==> src/rtl/seg7_result_scanner.sv <==
// seg7_result_scanner: 4-digit multiplexed hex display of the result bus.
// Snapshots on frame wrap, supports hold, leading-zero blanking and DP flash.
module seg7_result_scanner #(
  parameter int SCAN_BITS    = 16,
  parameter int FLASH_CYCLES = 1 << 20,
  parameter bit BLANK_LZ     = 1'b1
) (
  input  logic        clk,
  input  logic        reset,
  input  logic [15:0] result,
  input  logic        hold,
  output logic [3:0]  an,
  output logic [6:0]  seg,
  output logic        dp
);

  localparam int FW = $clog2(FLASH_CYCLES + 1);
  localparam logic [FW-1:0] FLASH_LOAD = FW'(FLASH_CYCLES);

  logic [SCAN_BITS-1:0] cnt;
  logic [15:0]          result_q;
  logic [15:0]          disp_val;
  logic [FW-1:0]        flash_cnt;

  logic [1:0] dig;
  logic       wrap;
  logic       snap;
  logic       changed;
  logic [3:0] nib;
  logic [3:0] lz;
  logic [3:0] an_next;
  logic [6:0] seg_next;
  logic       dp_next;

  assign dig     = cnt[SCAN_BITS-1 -: 2];
  assign wrap    = &cnt;
  assign snap    = wrap & ~hold;
  assign changed = result_q != disp_val;

  // Active-low hex glyphs, bit order {g,f,e,d,c,b,a}.
  function automatic logic [6:0] hex7(input logic [3:0] n);
    logic [6:0] s;
    case (n)
      4'h0: s = 7'h40;
      4'h1: s = 7'h79;
      4'h2: s = 7'h24;
      4'h3: s = 7'h30;
      4'h4: s = 7'h19;
      4'h5: s = 7'h12;
      4'h6: s = 7'h02;
      4'h7: s = 7'h78;
      4'h8: s = 7'h00;
      4'h9: s = 7'h10;
      4'hA: s = 7'h08;
      4'hB: s = 7'h03;
      4'hC: s = 7'h46;
      4'hD: s = 7'h21;
      4'hE: s = 7'h06;
      default: s = 7'h0E;
    endcase
    return s;
  endfunction

  // Select the nibble of the frozen value for the digit being scanned.
  always_comb begin
    nib = disp_val[3:0];
    case (dig)
      2'd0: nib = disp_val[3:0];
      2'd1: nib = disp_val[7:4];
      2'd2: nib = disp_val[11:8];
      default: nib = disp_val[15:12];
    endcase
  end

  // Leading-zero mask: a digit blanks only if it and all higher are zero.
  always_comb begin
    lz    = 4'b0000;
    lz[3] = BLANK_LZ && (disp_val[15:12] == 4'h0);
    lz[2] = lz[3] && (disp_val[11:8] == 4'h0);
    lz[1] = lz[2] && (disp_val[7:4] == 4'h0);
    lz[0] = 1'b0;
  end

  // Next-state output drive, registered below so no input reaches a pin.
  always_comb begin
    an_next  = ~(4'b0001 << dig) | lz;
    seg_next = hex7(nib);
    dp_next  = (flash_cnt == '0);
  end

  // Refresh counter; the all-ones value marks the frame boundary.
  always_ff @(posedge clk or negedge reset) begin
    if (!reset) cnt <= '0;
    else        cnt <= cnt + 1'b1;
  end

  // Capture stage for the bus coming from the divided clock domain.
  always_ff @(posedge clk or negedge reset) begin
    if (!reset) result_q <= '0;
    else        result_q <= result;
  end

  // Frame-aligned snapshot so a digit never changes mid-frame.
  always_ff @(posedge clk or negedge reset) begin
    if (!reset)    disp_val <= '0;
    else if (snap) disp_val <= result_q;
  end

  // DP flash timer: reload on a real change, otherwise count down to 0.
  always_ff @(posedge clk or negedge reset) begin
    if (!reset)                 flash_cnt <= '0;
    else if (snap && changed)   flash_cnt <= FLASH_LOAD;
    else if (flash_cnt != '0)   flash_cnt <= flash_cnt - 1'b1;
  end

  // Registered display pins; reset blanks everything immediately.
  always_ff @(posedge clk or negedge reset) begin
    if (!reset) begin
      an  <= 4'hF;
      seg <= 7'h7F;
      dp  <= 1'b1;
    end else begin
      an  <= an_next;
      seg <= seg_next;
      dp  <= dp_next;
    end
  end

endmodule

==> config.mk <==
export PLATFORM = asap7
export DESIGN_NAME = seg7_result_scanner
export DESIGN_NICKNAME = d
export VERILOG_FILES = /design/src/rtl/seg7_result_scanner.sv
export SDC_FILE = /design/constraint.sdc
export NUM_CORES = 1
export LEC_CHECK = 0
export BUFFER_PORTS_ARGS = -buffer_cell BUFx2_ASAP7_75t_R
export CAP_MARGIN = 5
export CORE_MARGIN = 1.2
export CORE_UTILIZATION = 65
export CORNER = WC
export DETAILED_ROUTE_END_ITERATION = 8
export GPL_TIMING_DRIVEN = 0
export PLACE_DENSITY_LB_ADDON = 0.1
export SKIP_LAST_GASP = 1
export SLEW_MARGIN = 20
export SYNTH_ARGS = -nofsm -noshare
export SYNTH_HDL_FRONTEND = slang
export SYNTH_SLANG_ARGS = --single-unit
==> constraint.sdc <==
# times in ps, capacitances in fF
create_clock -name clk -period 1199 [get_ports clk]
set_clock_uncertainty 5 [all_clocks]
set_input_delay 239.8 -clock clk [delete_from_list [all_inputs] [get_ports clk]]
set_output_delay 239.8 -clock clk [all_outputs]
set_load 1 [all_outputs]
# Word-level counts from Yosys, hierarchy flattened
# Memory sizes are Yosys's and may differ from the RTL's. A register that Yosys moved wholly into a read port is not among the register bits.
# Index checks and enable logic that the tools add are counted.
# W data, S select, Z words.
# op_classes
addsub	2
n_eq_ne	3
shifts	1
n_mux	3
bitwise_logic	4
reduce_logical	12
# op_table
operator	count
$mux W21	2
$logic_not A21 Y1	1
$reduce_bool A21 Y1	1
$sub A21 B1 Y21 const B	1
$add A16 B1 Y16 const B	1
$ne A16 B16 Y1	1
$reduce_and A16 Y1	1
$logic_not A4 Y1	3
$pmux W4 S3	1
$not A4 Y4	1
$or A4 B4 Y4	1
$shl A1 B2 Y4 const A	1
$logic_and A1 B1 Y1	3
$eq A2 B1 Y1 const B	1
$eq A2 B2 Y1 const B	1
$logic_not A2 Y1	1
$reduce_bool A2 Y1	1
$and A1 B1 Y1	1
$logic_not A1 Y1	1
$not A1 Y1	1
# word_totals
reg_bits	74
romBits	112
input_bits	19
out_inout_bits	12
word_cells	32
memories	1
# mem_list
name	depth	width	rd	rd_ports_with_merged_regs	wr	line	text
(no name shown)	16	7	1	1	0	43	case (n)

# Depth between registers and ports, before layout
# Gate-level depths: netlist of the first run.
# logic_depth
word_depth	4
mapped_depth	9
depth_no_buf	5

# Least setup slack after synthesis of the first run
# No wires, ideal clock.
# synth_timing
path_kind	register to register
from	register cnt[1]
to	register flash_cnt[3]
setup_ps	10.6
arrival_ps	561.1
required_time_ps	1183.4
path_slack_ps	622.4
path_stages_with_launch	10
path_buffers	4
period_less_slack_ps	576.6
cell_sequence	DFFASRHQNx1 OR5x1 OR5x1 BUFx6f OR3x1 BUFx6f AO21x1 BUFx3 OA211x2 BUFx6f
# synth_between
elab_chain_len	4
word_cells_on_any_way	5
classes_between	mux: 1; bitwise: 1; reduce/logical: 3
# synth_lines
item	line	text
start, declared	20	logic [SCAN_BITS-1:0] cnt;
start signal, assigned	94	else cnt <= cnt + 1'b1;
$reduce_and A16 Y1 (*)	36	assign wrap = &cnt;
$and A1 B1 Y1 (*)	37	assign snap = wrap & ~hold;
$logic_and A1 B1 Y1 (*)	112	else if (snap && changed) flash_cnt <= FLASH_LOAD;
$mux W21 / $reduce_bool A2 Y1 (equally long branches)	--	
end signal, assigned	113	else if (flash_cnt != '0) flash_cnt <= flash_cnt - 1'b1;
end, declared	23	logic [FW-1:0] flash_cnt;
# Mark *: on every way between the ends. The rest lies on a longest branch, timed or not.
# A chain may end at the register's enable or synchronous reset.

# Worst setup path in the final report of the first run
# layout_timing
from	register cnt[1]
to	register flash_cnt[4]
# The elaborated chain is that of the path after synthesis.

==> qor.yml, run 1 <==
clock_network:
  cts_buffer_depth: 2
  clkTransAtPathRegs_ps: 61
  tritoncts: "done"
  clock_latency_ps: 100
  post_cts_resized: 0
  cts_max_level: 3
  cts_buffers: 9
  clock-sinks: 81
  cts_setup_buffers: 0
  cts_root_buf: "BUFx2"
  hold_buffers: 0
timing:
  drv_slew: 0
  hold_viol: 0
  layout_min_cycle_time_ps: 615.4
  maxSlewHeadroom_pct: 69.07
  fin_crit_sh_pct: 51.32
  fin_setup_tns_ps: 0
  hold-worst-slack_ps: 84.55
  rsz0062_at_grt: "false"
  clock.fmax_mhz: 1625
  worst_slew_pin_slew_ps: 98.97
  finalSetupViolations: 0
floorplanning:
  core.rowCount: 34
  die_w_um: 11.80
  core-area_um2: 85.76
  start_util_pct: 66.98
  dieArea_um2: 139.2
  die_h_um: 11.80
  io-pin-count: 31
logic_synthesis:
  synth_area_um2: 57.45
  synth_top_area_cell: "DFFASRHQNx1"
  synth-seq-cells: 81
  ys_types: 27
  ys_warn_count: 1
  synth_area_leaders: "DFFASRHQNx1 (53%), XNOR2x2 (8.4%), AND4x1 (3.9%)"
  netlist_instances: 341
  yosysTopAreaCellShare_pct: 53.45
  synthFlopType: "DFFASRHQNx1"
  ys_seq_area_share_pct: 53.45
  synthArstFlopShare_pct: 100.0
  synth_area_per_cell_um2: 0.1685
cells_and_area:
  layout_common_cells: "DFFASRHQNx1 (81), TIEHIx1 (81), BUFx2 (52), XNOR2x2 (30), INVx1 (26)"
  fin_util_pct: 78.44
  num_antenna_cells: 0
  synthToLayoutAreaGrowth_pct: 17.11
  nNetsFinal: 483
  drive_gt1_share_pct: 34.12
  stdcell_area_um2: 67.27
critical_path:
  path_common_cell: "BUFx6f"
  crit_type: "reg2reg"
  endpoint_kind: "flop"
  crit_chain: "OR5x1 > OR5x1 > BUFx6f > OR3x1 > BUFx6f > AO21x1 > BUFx3 > OA211x2 > BUFx6f"
  critPathTopFamily: "simple AND/OR/NAND/NOR gates"
  required_ps: 1294
  arrival_ps: 711
  worstPathMaxFanout: 10
  slowest_delay_ps: 125
  critPathLaunchType: "flop"
  worst_path_max_delay_cell: "DFFASRHQNx1"
  worst-path-buf-inv: 4
drt:
  drc: 0
  m2_length_um: 303
  num_vias: 3507
  wl_m3_um: 462
  totalWireLength_um: 868
  ant_nets: 0
  wl_m4_um: 82
  vias_per_cell: 6.531
  drtPass1Iterations: 4
  dr.first_iter.drc_count: 57
  wire_per_inst_um: 1.616
run_status:
  status: "complete, no violations"
power_and_ir_drop:
  max-vdd-ir-drop_v: 0.0005067
  p_sw_uw: 25.14
  p_int_uw: 64.00
  leakage_nw: 741.9
  clkPwrFrac_pct: 38.5
  p_total_uw: 89.88
  power_density_nw_per_um2: 1336
  p_comb_share_pct: 7.3
  p_seq_share_pct: 54.2
  swShare_pct: 27.97
min_path:
  hold_path.class: "reg2reg"
grt:
  grt_max_degree: 30
  grt_pass1_wl_um: 1505
  grt.total_usage_pct: 8.299
  grt_pass1_vias: 3320
  gr-total-overflow: 0
placed_design:
  place_area_um2: 65.80
  gp_congestion: 0.5453
  dpl.hpwl_um: 660.1
  io_buffer_count: 30
job:
  maxCapViolCount: 0
## worst paths after layout
| check | start | end | slack (ps) | cells past startpoint |
|---|---|---|---|---|
| worst max register to register | cnt[1]$_DFF_PN0_ | flash_cnt[4]$_DFFE_PN0P_ | 584 | 9 |
| worst min register to register | cnt[0]$_DFF_PN0_ | cnt[0]$_DFF_PN0_ | 85 | 0 |
| worst min-delay path | cnt[0]$_DFF_PN0_ | cnt[0]$_DFF_PN0_ | 85 | 0 |
| worst max-delay path | cnt[1]$_DFF_PN0_ | flash_cnt[4]$_DFFE_PN0P_ | 584 | 9 |
| max in group asynchronous | reset | result_q[11]$_DFF_PN0_ | 905 | 3 |
| min in group asynchronous | reset | flash_cnt[10]$_DFFE_PN0P_ | 130 | 1 |
## sequential cells by signal (all words and copies together), names as in the netlist
name / count
dp: 1
cnt: 16
seg: 7
flash_cnt: 21
disp_val: 16
an: 4
result_q: 16
## routing by layer
metal	part of all wire, %	vias up	global-route usage [%]
M1	-	1323	-
M2	35	1964	18.25
M3	53	199	17.40
M4	9.4	21	2.836
M5	2.1	0	2.152
M6	0	0	0
M7	0	-	0
## worst reg2reg max path, stage by stage, from the launching register on
cell,delay (ps)
DFFASRHQNx1,125
OR5x1,100
OR5x1,83
BUFx6f,38
OR3x1,48
BUFx6f,36
AO21x1,44
BUFx3,44
OA211x2,65
BUFx6f,28
## logic make-up after synthesis
group           after synthesis  share of synthesized area [%]
flops                        81                          53.45
other cells                   1                        0.07614
fa+ha+maj                     1                         0.2284
simple gates                123                          19.87
xor+xnor                     39                          10.89
compound gates               50                          10.36
buf+inv                      46                          5.127
## per-stage QoR
stage	std cells	setup WS [ps]
after global placement	519	597.9
after CTS	537	585.8
after global routing	537	573.6
final	537	583.6
after detailed placement	521	595.6
after floorplan	421	622.4
## Yosys cell counts, types with 7 or more instances
cell         number
AND2x2           20
NOR2x1            9
AND4x1           22
DFFASRHQNx1      81
NAND2x1          20
OA211x2          14
OA21x2            8
XOR2x2            9
AOI21x1          10
XNOR2x2          30
INVx1            26
AND5x1            7
BUFx2            12
OR3x1            13
AND3x1           23
## power by group through the flow
stage / registers [mW] / clock network, mW / logic (mW)
floorplan: 0.0502 / 0 / 0.00369
global placement: 0.0504 / 0 / 0.00581
detailed placement: 0.0503 / 0 / 0.00647
CTS: 0.0487 / 0.0346 / 0.00647
global route: 0.0488 / 0.0367 / 0.00704
finish: 0.0487 / 0.0346 / 0.00656
## layout make-up
| class | count | area (um^2) |
|---|---|---|
| clock buffer | 13 | 1.210 |
| buffer | 20 | 1.808 |
| fill | 421 | 18.49 |
| sequential | 81 | 30.71 |
| clock inverter | 3 | 0.2624 |
| inverter | 26 | 1.137 |
| tap | 68 | 1.983 |
| tie | 81 | 3.543 |
| multi-input combinational | 213 | 23.75 |
| timing repair buffer | 32 | 2.872 |
No activity file was read; power rests on OpenSTA's default activity.
==> run 2: changes to the inputs <==
--- a/config.mk
+++ b/config.mk
@@ -8,7 +8,7 @@
 export BUFFER_PORTS_ARGS = -buffer_cell BUFx2_ASAP7_75t_R
 export CAP_MARGIN = 5
 export CORE_MARGIN = 1.2
-export CORE_UTILIZATION = 65
+export CORE_UTILIZATION = 60
 export CORNER = WC
 export DETAILED_ROUTE_END_ITERATION = 8
 export GPL_TIMING_DRIVEN = 0
==> constraint.sdc (replaced) <==
# times in ps, capacitances in fF
create_clock -name clk -period 610 [get_ports clk]
set_clock_uncertainty 5 [all_clocks]
set_input_delay 122 -clock clk [delete_from_list [all_inputs] [get_ports clk]]
set_output_delay 122 -clock clk [all_outputs]
set_load 1 [all_outputs]
==> qor.yml, run 2 (synthesized netlist as in run 1, its figures left out) <==
cells_and_area:
  stdcell_area_um2: 68.03
  fin_cells: 549
  area.sequential_um2: 30.71
  layout_common_cells: "DFFASRHQNx1 (81), TIEHIx1 (81), BUFx2 (63), XNOR2x2 (30), INVx1 (26)"
  fin_util_pct: 74.06
  largest_register_ffs: 21
  nNetsFinal: 496
  drive_gt1_share_pct: 35.49
  num_antenna_cells: 0
  synthToLayoutAreaGrowth_pct: 18.43
  final.fill_count: 475
  multi_input_area_um2: 23.75
  largest-register: "flash_cnt"
floorplanning:
  core-area_um2: 91.85
  die_h_um: 12.18
  dieArea_um2: 148.5
  io-pin-count: 31
  core.rowCount: 35
  die_w_um: 12.18
  start_util_pct: 62.54
timing:
  layout_min_cycle_time_ps: 594.4
  worst_slew_pin_slew_ps: 97.29
  drv_slew: 0
  finalSetupViolations: 0
  fin_crit_sh_pct: 97.44
  clock.fmax_mhz: 1682
  fin_setup_tns_ps: 0
  hold_viol: 0
  hold-worst-slack_ps: 11.66
  maxSlewHeadroom_pct: 69.60
  fin_ws_ps: 15.63
critical_path:
  path_common_cell: "BUFx6f"
  required_ps: 702
  crit_type: "reg2reg"
  slowest_delay_ps: 108
  critPathTopFamily: "simple AND/OR/NAND/NOR gates"
  worstPathMaxFanout: 10
  critPathLaunchType: "flop"
  arrival_ps: 686
  crit_chain: "OR5x1 > OR5x1 > BUFx6f > OR3x1 > BUFx6f > AO21x1 > BUFx3 > OA211x2 > BUFx6f"
  r2r-end: "flash_cnt[3]$_DFFE_PN0P_"
  worstRegToRegCells: 9
  worstReg2RegStart: "cnt[3]$_DFF_PN0_"
  endpoint_kind: "flop"
  worst-path-buf-inv: 4
  worst_path_max_delay_cell: "DFFASRHQNx1"
  rrSetupSlack_ps: 16
clock_network:
  clkTransAtPathRegs_ps: 54
  clock-sinks: 81
  cts_buffer_depth: 2
  cts_buffers: 9
  post_cts_resized: 0
  clock_latency_ps: 98
  tritoncts: "done"
  cts_root_buf: "BUFx2"
  cts_max_level: 3
job:
  maxCapViolCount: 0
placed_design:
  dpl.hpwl_um: 658.5
  dp_cells: 523
  dp_slack_ps: 3.671
  io_buffer_count: 30
  gp_congestion: 0.5026
  place_area_um2: 65.86
drt:
  wire_per_inst_um: 1.592
  vias_per_cell: 6.383
  top_layer: "M5"
  wl_m3_um: 466
  drtPass1Iterations: 4
  drc: 0
  dr.first_iter.drc_count: 116
  m2_length_um: 309
  wl_m4_um: 75
  ant_nets: 0
  num_vias: 3504
  totalWireLength_um: 874
min_path:
  min_delay_path_depth: 1
  hold_path.class: "in2reg"
  hold_end: "result_q[5]$_DFF_PN0_"
  hold_start: "result[5]"
power_and_ir_drop:
  p_total_uw: 170.1
  max-vdd-ir-drop_v: 0.0009374
  power_density_nw_per_um2: 2501
  leakage_nw: 754.2
run_status:
  status: "complete, no violations"
grt:
  grt.total_usage_pct: 7.621
  gr-total-overflow: 0
  grt_pass1_vias: 3439
  grt_max_degree: 37
  grt_pass1_wl_um: 1514
==> run 2: final cells by class <==
cell class | instances | share of cell area [%]
Buffer | 20 | 2.658
Clock buffer | 11 | 1.565
Clock inverter | 2 | 0.2357
Inverter | 26 | 1.672
Multi-Input combinational cell | 213 | 34.91
Sequential cell | 81 | 45.14
Tap cell | 70 | 3.000
Tie cell | 81 | 5.208
Timing Repair Buffer | 45 | 5.615
==> run 2: how the worst max path moves through the flow <==
stage,startpoint,endpoint,slack [ps],cells past startpoint
2_1_floorplan,cnt[1]$_DFF_PN0_,flash_cnt[3]$_DFFE_PN0P_,33,9
6_report,cnt[3]$_DFF_PN0_,flash_cnt[3]$_DFFE_PN0P_,16,9
3_5_place_dp,cnt[0]$_DFF_PN0_,flash_cnt[3]$_DFFE_PN0P_,4,9
3_3_place_gp,cnt[1]$_DFF_PN0_,flash_cnt[4]$_DFFE_PN0P_,8,9
5_1_grt,cnt[3]$_DFF_PN0_,flash_cnt[3]$_DFFE_PN0P_,-0.1,9
4_1_cts,cnt[3]$_DFF_PN0_,flash_cnt[3]$_DFFE_PN0P_,6,9
==> run 2: repair_timing <==
item	in CTS	in global routing
setup buffers	3	2
gates cloned	0	0
hold endpoints to repair	0	14
hold buffers	0	8
setup endpoints to repair	5	2
==> run 2: report_power, final <==
| part | total [mW] | leakage (nW) | internal (mW) | switching [mW] |
|---|---|---|---|---|
| Clock | 0.0615 | 19.4 | 0.0236 | 0.0379 |
| Sequential | 0.0955 | 208 | 0.0937 | 0.00158 |
| Combinational | 0.0131 | 527 | 0.00564 | 0.00692 |
==> run 2: per-layer routing <==
layer  track usage, %  vias up
M4              2.422       20
M2              16.20     1966
M7                  0        -
M5              2.577        0
M6                  0        0
M3              16.12      172
M1                  -     1346
==> run 3: changes to the inputs <==
--- a/config.mk
+++ b/config.mk
@@ -7,7 +7,6 @@
 export LEC_CHECK = 0
 export BUFFER_PORTS_ARGS = -buffer_cell BUFx2_ASAP7_75t_R
 export CAP_MARGIN = 5
-export CORE_MARGIN = 1.2
 export CORE_UTILIZATION = 60
 export CORNER = WC
 export DETAILED_ROUTE_END_ITERATION = 8
==> qor.yml, run 3 (synthesized netlist as in run 1, its figures left out) <==
critical_path:
  critPathLaunchType: "flop"
  worstReg2RegStart: "cnt[1]$_DFF_PN0_"
  slowest_delay_ps: 103
  worst_path_max_delay_cell: "DFFASRHQNx1"
  endpoint_kind: "flop"
  arrival_ps: 681
  crit_type: "reg2reg"
  critPathTopFamily: "simple AND/OR/NAND/NOR gates"
  required_ps: 701
  cp-startpoint: "cnt[1]$_DFF_PN0_"
  worstPathMaxFanout: 10
  worst-path-buf-inv: 4
  path_common_cell: "BUFx6f"
  crit_chain: "OR5x1 > OR5x1 > BUFx6f > OR3x1 > BUFx6f > AO21x1 > BUFx3 > OA211x2 > BUFx6f"
power_and_ir_drop:
  max-vdd-ir-drop_v: 0.001237
  p_sw_uw: 47.41
  p_comb_share_pct: 7.2
  p_int_uw: 132.0
  clkPwrFrac_pct: 39.8
  swShare_pct: 26.32
  leakage_nw: 756.9
  power_density_nw_per_um2: 2644
  p_seq_share_pct: 53.0
cells_and_area:
  final.fill_count: 459
  largest-register: "flash_cnt"
  num_antenna_cells: 0
  fin_cells: 548
  layout_common_cells: "DFFASRHQNx1 (81), TIEHIx1 (81), BUFx2 (61), XNOR2x2 (30), INVx1 (26)"
  largest_register_ffs: 21
  synthToLayoutAreaGrowth_pct: 18.63
  drive_gt1_share_pct: 35.36
  stdcell_area_um2: 68.15
  nNetsFinal: 493
drt:
  totalWireLength_um: 857
  drtPass1Iterations: 3
  ant_nets: 0
  drc: 0
  vias_per_cell: 6.359
  wire_per_inst_um: 1.564
  dr.first_iter.drc_count: 80
  num_vias: 3485
timing:
  layout_min_cycle_time_ps: 589.5
  hold-worst-slack_ps: 11.80
  clock.fmax_mhz: 1696
  drv_slew: 0
  rsz0062_at_grt: "false"
  hold_viol: 0
  fin_ws_ps: 20.45
  fin_crit_sh_pct: 96.65
  fin_setup_tns_ps: 0
  finalSetupViolations: 0
  maxSlewHeadroom_pct: 68.97
  worst_slew_pin_slew_ps: 99.30
job:
  maxCapViolCount: 0
run_status:
  status: "complete, no violations"
clock_network:
  post_cts_resized: 0
  clkTransAtPathRegs_ps: 56
  cts_buffer_depth: 2
  clock-sinks: 81
  cts_buffers: 9
  clock_latency_ps: 99
  cts_max_level: 3
  cts_root_buf: "BUFx2"
  tritoncts: "done"
floorplanning:
  core-area_um2: 91.85
  core.rowCount: 35
  die_h_um: 11.78
  dieArea_um2: 138.9
  io-pin-count: 31
  start_util_pct: 62.54
  die_w_um: 11.78
min_path:
  hold_start: "result[2]"
  hold_path.class: "in2reg"
grt:
  gr-total-overflow: 0
  grt_pass1_vias: 3243
  grt.total_usage_pct: 8.068
  grt_max_degree: 31
  grt_pass1_wl_um: 1451
placed_design:
  dp_slack_ps: 6.805
  dpl.hpwl_um: 638.1
  dp_cells: 523
  io_buffer_count: 30
  place_area_um2: 65.86
  gp_congestion: 0.5137
run 3: per-layer routing:
metal  wire, um  vias to the layer above  track usage [%]  share of wire [%]
M1            -                     1342                -                  -
M2          300                     1931            17.55                 35
M3          452                      192            17.00                 53
M4           85                       20            2.645                9.9
M5           18                        0            2.407                2.1
M6            0                        0                0                  0
M7            0                        -                0                  0
run 3: what timing repair did:
item                       4_1_cts  5_1_grt
pin swaps                        0        1
setup endpoints to repair        2        5
setup buffers                    2        2
gates cloned                     0        0
hold buffers                     0        6
hold endpoints to repair         0        6
run 3: final timing paths:
| check | to | slack (ps) | cells past startpoint |
|---|---|---|---|
| min in group asynchronous | result_q[13]$_DFF_PN0_ | 16 | 1 |
| max in group asynchronous | an[0]$_DFF_PN1_ | 466 | 2 |
| min reg2reg | disp_val[12]$_DFFE_PN0P_ | 88 | 2 |
| max | flash_cnt[3]$_DFFE_PN0P_ | 20 | 9 |
| max reg2reg | flash_cnt[3]$_DFFE_PN0P_ | 20 | 9 |
| min | result_q[2]$_DFF_PN0_ | 12 | 1 |
run 3: final cells by class:
class | instances | area, um^2 | area share, %
Buffer | 20 | 1.808 | 2.653
Clock buffer | 14 | 1.487 | 2.182
Clock inverter | 1 | 0.07290 | 0.1070
Inverter | 26 | 1.137 | 1.669
Multi-Input combinational cell | 213 | 23.75 | 34.85
Sequential cell | 81 | 30.71 | 45.06
Tap cell | 70 | 2.041 | 2.995
Tie cell | 81 | 3.543 | 5.199
Timing Repair Buffer | 42 | 3.601 | 5.285
run 3: metrics by stage:
step                power [mW]  util (%)
finish                  0.1802     74.19
global route            0.1856     74.19
CTS                     0.1803     73.56
detailed placement      0.1109     71.70
global placement        0.1098     70.95
floorplan               0.1052         -
run 3: worst reg2reg max path: cells and delay by family (launching register included):
family / cells / stage delay, ps
AOI/OAI and AO/OA: 2 / 109
and+or+nand+nor: 3 / 227
DFF: 1 / 103
buffers and inverters: 4 / 145
run 3: power by group through the flow:
stage          Sequential, mW  Combinational [mW]  Clock [mW]
2_1_floorplan          0.0984             0.00681           0
3_3_place_gp           0.0988              0.0110           0
3_5_place_dp           0.0986              0.0123           0
4_1_cts                0.0956              0.0123      0.0725
5_1_grt                0.0957              0.0137      0.0762
6_report               0.0956              0.0129      0.0717
